--- config.mk ---
export PLATFORM = ihp-sg13g2
export DESIGN_NAME = demux_regbank16
export DESIGN_NICKNAME = d
export VERILOG_FILES = /design/src/rtl/demux_regbank16.sv
export SDC_FILE = /design/constraint.sdc
export NUM_CORES = 1
export LEC_CHECK = 0
export ABC_AREA = 1
export BUFFER_PORTS_ARGS = -buffer_cell sg13g2_buf_2
export CORE_AREA = 35 35 419 422
export CTS_CLUSTER_SIZE = 4
export DETAILED_ROUTE_END_ITERATION = 16
export DIE_AREA = 0 0 454 457
export HOLD_SLACK_MARGIN = 0.08
export PLACE_DENSITY_LB_ADDON = 0.05
export SYNTH_ARGS = -nofsm -noshare
export SYNTH_HDL_FRONTEND = slang
export SYNTH_SLANG_ARGS = --single-unit
--- constraint.sdc ---
create_clock -name clk -period 0.95 [get_ports clk]
set_input_delay 0.1425 -clock clk [delete_from_list [all_inputs] [get_ports clk]]
set_output_delay 0.1425 -clock clk [all_outputs]
set_load 0.01 [all_outputs]
--- src/rtl/demux_regbank16.sv ---
// ----------------------------------------------------------------------------
// demux_regbank16
// Write side of a 16-entry register bank. A 4-bit write select is decoded into
// one-hot write enables; the addressed entry captures wr_data on the rising
// clock edge. Entry 15 is a hardwired zero register. Bank contents are
// presented bit-sliced so each 16-bit group drives one mux16_1 read slice.
//
// Ports
//   clk        : system clock, all state updates on the rising edge
//   reset      : synchronous, active-high; clears all entries and wr_count
//   wr_en      : write request for this cycle
//   wr_sel     : entry index to write (0..15)
//   wr_data    : data to write (WIDTH bits)
//   dec_out    : combinational one-hot write enables (wr_en & wr_sel == i)
//   slices_out : slices_out[b*16 + i] = bit b of entry i
//   wr_count   : accepted writes since reset, saturating at 255
// ----------------------------------------------------------------------------
module demux_regbank16 #(
  parameter int WIDTH = 64
) (
  input  logic                  clk,
  input  logic                  reset,
  input  logic                  wr_en,
  input  logic [3:0]            wr_sel,
  input  logic [WIDTH-1:0]      wr_data,
  output logic [15:0]           dec_out,
  output logic [16*WIDTH-1:0]   slices_out,
  output logic [7:0]            wr_count
);

  // Only entries 0..14 have storage; entry 15 is constant zero.
  logic [WIDTH-1:0]    entry_r [0:14];
  logic [7:0]          count_r;
  logic [15:0]         dec_s;
  logic                accept_s;
  logic [16*WIDTH-1:0] slices_s;

  // 1:16 demux of wr_en. With wr_en low every term is 0 even if wr_sel is X.
  always_comb begin
    dec_s = 16'h0000;
    for (int i = 0; i < 16; i++) begin
      dec_s[i] = wr_en & (wr_sel == 4'(i));
    end
  end

  // A write is accepted only when it targets a real entry; writes to the
  // zero register are dropped and not counted.
  always_comb begin
    accept_s = |dec_s[14:0];
  end

  // Entry storage: reset clears everything and wins over a simultaneous write.
  always_ff @(posedge clk) begin
    if (reset) begin
      for (int i = 0; i < 15; i++) begin
        entry_r[i] <= '0;
      end
    end else begin
      for (int i = 0; i < 15; i++) begin
        if (dec_s[i]) begin
          entry_r[i] <= wr_data;
        end else begin
          entry_r[i] <= entry_r[i];
        end
      end
    end
  end

  // Accepted-write counter, holds at 255 instead of wrapping.
  always_ff @(posedge clk) begin
    if (reset) begin
      count_r <= 8'd0;
    end else if (accept_s && (count_r != 8'd255)) begin
      count_r <= count_r + 8'd1;
    end else begin
      count_r <= count_r;
    end
  end

  // Bit-slice the bank: group b collects bit b of every entry, with the
  // entry-15 position tied low.
  always_comb begin
    slices_s = '0;
    for (int b = 0; b < WIDTH; b++) begin
      for (int i = 0; i < 15; i++) begin
        slices_s[b*16 + i] = entry_r[i][b];
      end
      slices_s[b*16 + 15] = 1'b0;
    end
  end

  assign dec_out    = dec_s;
  assign slices_out = slices_s;
  assign wr_count   = count_r;

endmodule

== Word level (Yosys, flattened, before mapping) ==
Memories as Yosys holds them, arrays and structs flattened.
Cells that the tools add are included.
Storage, ports and cells
  bits in registers: 8
  RAM bits: 960
  output and inout port bits: 1048
  logic and storage cells: 190
  memories kept: 1
Memories
  entry_r: depth 15, bits a word 64, read ports 15, clocked after Yosys merged registers in 0, write ports 15, line 32  | logic [WIDTH-1:0] entry_r [0:14];
Operators by class
  add/subtract/negate cells: 1
  equality and inequality tests: 16
  mux-type cells: 122
  bitwise operators: 46
  reduce and logical (&&, ||, !) cells: 3
Operators by type and width (count)
  $mux 64: 30
  $mux 1: 92
  $eq 4x4->1 const B: 8
  $or 1x1->1: 30
  $and 1x1->1: 16
  $eq 4x3->1 const B: 4
  $reduce_or 15->1: 1
  $add 8x1->8 const B: 1
  $eq 4x2->1 const B: 2
  $ne 8x8->1 const B: 1
  $eq 4x1->1 const B: 1
  $logic_not 4->1: 1
  $logic_and 1x1->1: 1

== Longest topological paths before layout ==
Gate-level depths: netlist of run 1.
  depth after elaboration: 7
  gate-level depth with buffers: 10

== Least setup slack after synthesis of run 1 ==
OpenSTA, ideal clock, no wires.
  path type: reg2reg
  from: reg count_r[0], in the netlist wr_count[0]
  to: reg count_r[0], in the netlist wr_count[0]
  setup time: 0.119 ns
  data arrival time: 0.957 ns
  slack: -0.126 ns
  stages on the path, launching flop included: 11
  cells stage by stage: dfrbpq_1 buf_8 nand3_1 buf_4 nor3_2 nand3_1 nand2_2 buf_8 nand2_2 nand2_2 nor2b_2
On the way
  word-level cells in the longest chain between the ends: 2
  elaborated cells between the ends (all ways): 3
  those cells by class: add/sub: 1; eq/ne: 1; reduce/logical: 1
Ends and longest elaborated chain
  start, declared: line 33  | logic [7:0] count_r;
  start signal, assigned: line 74  | count_r <= count_r + 8'd1;
  start signal, assigned: line 76  | count_r <= count_r;
  parallel branches: the longest is 2 deep, another holds $add 8x1->8
Several ways; the timed one is not identified.
A chain may end at the register's enable or synchronous reset.

== Final worst setup path of run 1 ==
  from: reg count_r[0], in the netlist wr_count[0]
  to: reg count_r[4], in the netlist wr_count[4]
The elaborated chain is that of the path after synthesis.

==> metrics, run 1 <==
Synth warnings=2; final slew viol count=0; synthesis-to-finish area growth=64.0%; Critical Path Start=wr_count[0]; Sink Count=968; gr usage total=14.5%; fmax=0.976 GHz; Least-Margin Pin Slew=301 ps; CP arrival=1310 ps; fin area=115000 µm²; total chip power=141 mW; area post-placement=93100 µm²; well tap count=0; post-route non-filler standard cell count=6216; DIE HEIGHT=457 µm; Starting Density=48.0%; period utilisation layout=108%; IO Port Bufs=1054; WL final=250000 µm; Cell variety after synth=26; path depth of the worst reg2reg path=6; TritonCTS Buffers=323; fraction of layout cells with a size suffix above 1=37.9%; violated checks=max-fanout violations, negative setup slack; hold slack=135 ps; grt ovf=0; cell area power density=1220 nW/µm²; routed vias=33600; core area=146000 µm²; DRT iter0 DRCs=2324; synthesized area=70300 µm²; pre-CTS setup slack=-452 ps; wire length on Metal4=10100 µm; Min-Delay Path Class=in -> reg; kind of critical path=reg -> reg; number of vias per cell=5.41; Max H-tree Level=6; standard-cell row count=101; CP endpoint=wr_count[4]; Post-Syn Instances=3345; crit end category=register; worst rel slew slack=88.0%; DRC=0; Final WS setup=-75.1 ps; Metal2 Wirelength=123000 µm; Fin. Hold Viols=0; Routed Antenna Nets=0; syn avg cell area=21.0 µm²; IO Count=1119; fin crit period=1030 ps; register area share after synthesis=67.5%; final setup TNS=-463 ps; Post-DP HPWL=196000 µm; Worst Hold Launch=wr_data[37]; initial antenna violation count=4; status=complete, but fails checks; Max VDD drop=51.0 mV; Skew-Pair Late Insertion Delay=410 ps; Clock Skew=3.80 ps; unrepaired setup endpoints after global routing=true; Worst setup SP type=register; number of global-route vias before repair=33100; nets=6266; largest net degree at the start of global routing=17; root buffer cell=buf_16; placed cell count=5763; die area=207000 µm²; final setup violation count=11; flops & latches, synth=968; gp weighted congestion=0.636; Leak Pwr=3290 nW; Max-Cap Viols=0; clk slew on worst S/H paths=20 ps; worst flop-to-flop path startpoint=wr_count[0]; DRT Pass-1 Iters=5; Worst EP required=1240 ps; Avg WL per Cell=40.1 µm; final core occ=78.7%; max-fanout violation count=1; first-pass GRT wire length=323000 µm; CTS tree=built; Critical R2R Capture=wr_count[4]; CTS Buffer Depth=4; Metal3 wire len=116000 µm; die width=454 µm; crit-path max FO=3; r2r setup slk=-80 ps
worst min-delay path by stage:
stage,endpoint,slack (ps),depth (start not counted)
CTS,entry_r[0][296],80,4
finish,entry_r[0][869],140,4
global placement,entry_r[0][346],280,2
global route,entry_r[0][360],90,4
detailed placement,entry_r[0][724],280,2
floorplan,entry_r[0][579],260,2
synth_stat cells:
cell type | instances | share of area (%)
buf_8 | 53 | 1.8
buf_4 | 123 | 2.5
mux2_1 | 140 | 3.6
nand3_1 | 121 | 1.6
tiehi | 1 | 0.010
inv_2 | 6 | 0.062
dfrbpq_1 | 968 | 67
xor2_1 | 1 | 0.021
nor2_2 | 6 | 0.093
a21oi_1 | 6 | 0.077
inv_1 | 31 | 0.24
nand4_1 | 1 | 0.015
inv_4 | 3 | 0.046
tielo | 1 | 0.010
xnor2_1 | 4 | 0.083
buf_16 | 6 | 0.39
o21ai_1 | 821 | 11
nand2_1 | 784 | 8.1
buf_2 | 141 | 1.8
buf_1 | 86 | 0.89
and2_1 | 1 | 0.013
nand2_2 | 7 | 0.11
nor2_1 | 25 | 0.26
nor2b_2 | 3 | 0.054
nor3_2 | 5 | 0.12
nor3_1 | 1 | 0.013
kinds of logic (layout without fill, tap and decap cells):
kind of cell / after synthesis / after routing / synth area share (%)
AOI/OAI and AO/OA: 827 / 827 / 10.7
and+or+nand+nor: 954 / 954 / 10.3
buffers and inverters: 449 / 2287 / 7.76
xor gates and xnor gates: 5 / 5 / 0.103
DFF: 968 / 968 / 67.5
muxes: 140 / 140 / 3.62
other: 2 / 1035 / 0.0207
layer usage:
metal   share of wire (%)  track usage [%]  up-vias
Metal1                  -                -    16600
Metal2                 49             32.8    16100
Metal3                 47             25.3      937
Metal4                4.0            0.538        8
Metal5              0.085                0        -
where the power goes:
| group | internal [mW] | total [mW] | switching (mW) |
|---|---|---|---|
| clock | 51.5 | 69.6 | 18.1 |
| sequential | 59.0 | 60.5 | 1.44 |
| combinational | 5.31 | 10.8 | 5.51 |
| total | 116 | 141 | 25.1 |
critical path, stage by stage (launching register included):
cell and delay (ps):
dfrbpq_2 190, nand3_1 140, nor3_2 140, nand4_1 180
buf_1 140, nand3_1 50, a21oi_1 60
area by class of cell:
cell class	instances	area (µm²)
fillers	5353	31200
flip-flops and latches	968	48200
diodes	3	16.3
inverters	40	290
repair buffers	1904	26500
multi-input cells	1926	17400
clock buffers	343	15300
tie cells	1032	7490
state kept, by name (all words and copies together), names as in the netlist:
register  count
entry_r     960
wr_count      8
what timing repair did:
item                                    in CTS  in global routing
endpoints found under the setup margin     188                447
setup buffers                               21                 45
endpoints found under the hold margin      185                  0
cloned                                       0                  0
pin swaps                                    5                  4
hold buffers                                52                  0
gates resized for setup                    255                615
cells in the final DEF (no fill, tap or decap), types with 3 or more instances in the layout:
cell	instances
dfrbpq_2	426
nor2b_2	3
nand2_2	7
buf_8	467
inv_4	6
tielo	64
inv_2	8
nor2_1	14
buf_16	381
a21oi_1	6
dlygate4sd3_1	52
nand3_1	121
nand2_1	784
mux2_1	140
dfrbpq_1	542
nor3_2	5
inv_1	24
buf_2	835
antennanp	3
nor2_2	17
buf_1	316
tiehi	968
xnor2_1	4
buf_4	196
o21ai_1	821
Power figures use the tool's default switching activity.
==> run 2, diff against run 1 <==
- CORE_AREA: 35 35 419 422 -> 35 35 401 404
- DIE_AREA: 0 0 454 457 -> 0 0 436 439
- clock period: 0.95 -> 1.05 ns (I/O delays scaled with it)
==> run 2 against run 1 <==
Compared with the run above:
- the flow finishes with violations (max-fanout violations)
- die area fell by 7.7%
- count of clock-buffer cells in the layout fell by 3
- worst hold slack improved by 11 ps
- final area fell by 6.3%
- clock skew rose by 5.0 ps
- setup slack improved by 81 ps
- sequential power fell by 11%
- register-to-register slack improved by 80 ps
- via count fell by 1.0%
- non-clock buffer count fell by 106
- wire length fell by 5.2%
==> metrics, run 2 (synthesis gave the netlist of run 1 again) <==
status=complete, but fails checks; violated checks=max-fanout violations; gp weighted congestion=0.641; WHS Endpoint=entry_r[0][618]; DRT iter0 DRCs=2216; post-route non-filler standard cell count=6104; initial antenna violation count=0; DRC=0; fin crit period=1040 ps; die area=191000 µm²; unrepaired setup endpoints after global routing=true; commonest non-fill, non-tap cell in the layout=buf_2; crit-path cells=buf_4, inv_4, nor3_2, buf_1, nand2_1, inv_2, buf_1, buf_2; max-fanout violation count=1; number of global-route vias before repair=33000; well tap count=0; Skew-Pair Late Insertion Delay=410 ps; cell area power density=1160 nW/µm²; max reg flops=960; Sw Ratio=17.7%; final setup violation count=0; Max-Cap Viols=0; CP arrival=890 ps; Worst EP required=890 ps; DRT Pass-1 Iters=5; clock power share=50.1%; Leak Pwr=2670 nW; first-pass GRT wire length=314000 µm; period utilisation layout=99.5%; crit path buf inv count=6; number of vias per cell=5.45; commonest non-fill, non-tap cells in the layout=buf_2 (1166), tiehi (968), dfrbpq_1 (959), o21ai_1 (821), nand2_1 (783); worst rel slew slack=89.7%; fin area=108000 µm²; CP delay by family, top=buffers and inverters; path depth of the worst reg2reg path=7; r2r setup slk=6 ps; diode count=0; Hold Path Cell Cnt=4; clk slew on worst S/H paths=20 ps; Sink Count=968; Int Power=103 mW; root buffer cell=buf_16; CTS tree=built; WL final=237000 µm; Starting Density=52.9%; Net Switching=22.1 mW; fmax=0.957 GHz; final core occ=81.4%; final slew viol count=0; Min-Delay Path Class=in -> reg; core area=133000 µm²; Clock Skew=8.76 ps; Routed Antenna Nets=0; placed cell count=5693; IO Port Bufs=1054; gr usage total=15.2%; TritonCTS Buffers=323; register with the most flip-flops=entry_r; Worst Hold Launch=wr_data[42]; sequential group share of total power=43.3%; crit end category=primary output; Avg WL per Cell=38.8 µm; Worst setup SP type=primary input; Max H-tree Level=6; nets=6160; die width=436 µm; Critical R2R Capture=wr_count[0]; kind of critical path=in -> out; area post-placement=91500 µm²; Least-Margin Pin Slew=259 ps; routed vias=33300; grt ovf=0; CP max stage cell=nor3_2; Post-DP HPWL=188000 µm; standard-cell row count=96; fraction of layout cells with a size suffix above 1=31.0%; Fin. Hold Viols=0; Critical Path Most Common Cell=buf_1; IO Count=1119; worst flop-to-flop path startpoint=wr_count[0]; combinational power share=6.6%; CTS Buffer Depth=4; DIE HEIGHT=439 µm; Max VDD drop=33.4 mV; crit-path max FO=5; Crit path largest cell delay=150 ps; largest net degree at the start of global routing=17; synthesis-to-finish area growth=53.7%
==> run 2: metal layers <==
metal	global-route usage, %	vias up	wire length, µm
Metal5	0.0476	-	285
Metal2	35.2	15800	116000
Metal3	25.9	1056	110000
Metal4	0.635	14	10100
Metal1	-	16400	-
==> run 2: how the worst max path moves through the flow <==
| stage | from | endpoint | slack (ps) | cells past startpoint |
|---|---|---|---|---|
| final | wr_en | dec_out[7] | 6 | 8 |
| after global routing | wr_count[1] | wr_count[0] | -90 | 7 |
| after CTS | wr_count[0] | wr_count[3] | -1 | 6 |
| after detailed placement | wr_sel[0] | entry_r[0][66] | -320 | 11 |
| after global placement | wr_sel[0] | entry_r[0][890] | -300 | 7 |
| after floorplan | wr_count[1] | wr_count[0] | -10 | 10 |
==> run 2: layout make-up <==
class,count,area [µm²]
Clock buffer,340,15300
Fill cell,4690,24700
Inverter,40,247
Multi-Input combinational cell,1926,17400
Sequential cell,968,47400
Tie cell,1032,7490
Timing Repair Buffer,1798,20200
==> run 2: worst min-delay path, cell delays in order <==
cell	delay (ps)
buf_2	60
nand2_1	90
buf_2	150
o21ai_1	60
==> run 2: power groups by stage <==
stage / Combinational, mW / Clock (mW) / Sequential (mW)
6_report: 8.28 / 62.7 / 54.1
5_1_grt: 8.88 / 64.2 / 54.3
4_1_cts: 8.16 / 62.6 / 54.1
3_5_place_dp: 7.90 / 0 / 54.4
3_3_place_gp: 7.82 / 0 / 54.3
2_1_floorplan: 2.96 / 0 / 54.5
==> run 2: what timing repair did <==
item / in CTS / in global routing
hold buffers: 59 / 0
pin swaps: 5 / 6
setup endpoints to repair: 9 / 26
setup buffers: 5 / 10
hold endpoints to repair: 382 / 0
resized for setup: 12 / 26
==> run 2: metrics by stage <==
stage          setup TNS (ps)  hold slack, ps  setup slack (ps)  total power [mW]
2_1_floorplan           -10.0             280             -10.0              57.5
6_report                    0             146              5.57               125
5_1_grt                  -490            87.7             -91.5               127
4_1_cts                 -1.57            84.7             -1.48               125
3_3_place_gp          -163880             274              -302              62.1
3_5_place_dp          -177090             279              -321              62.3
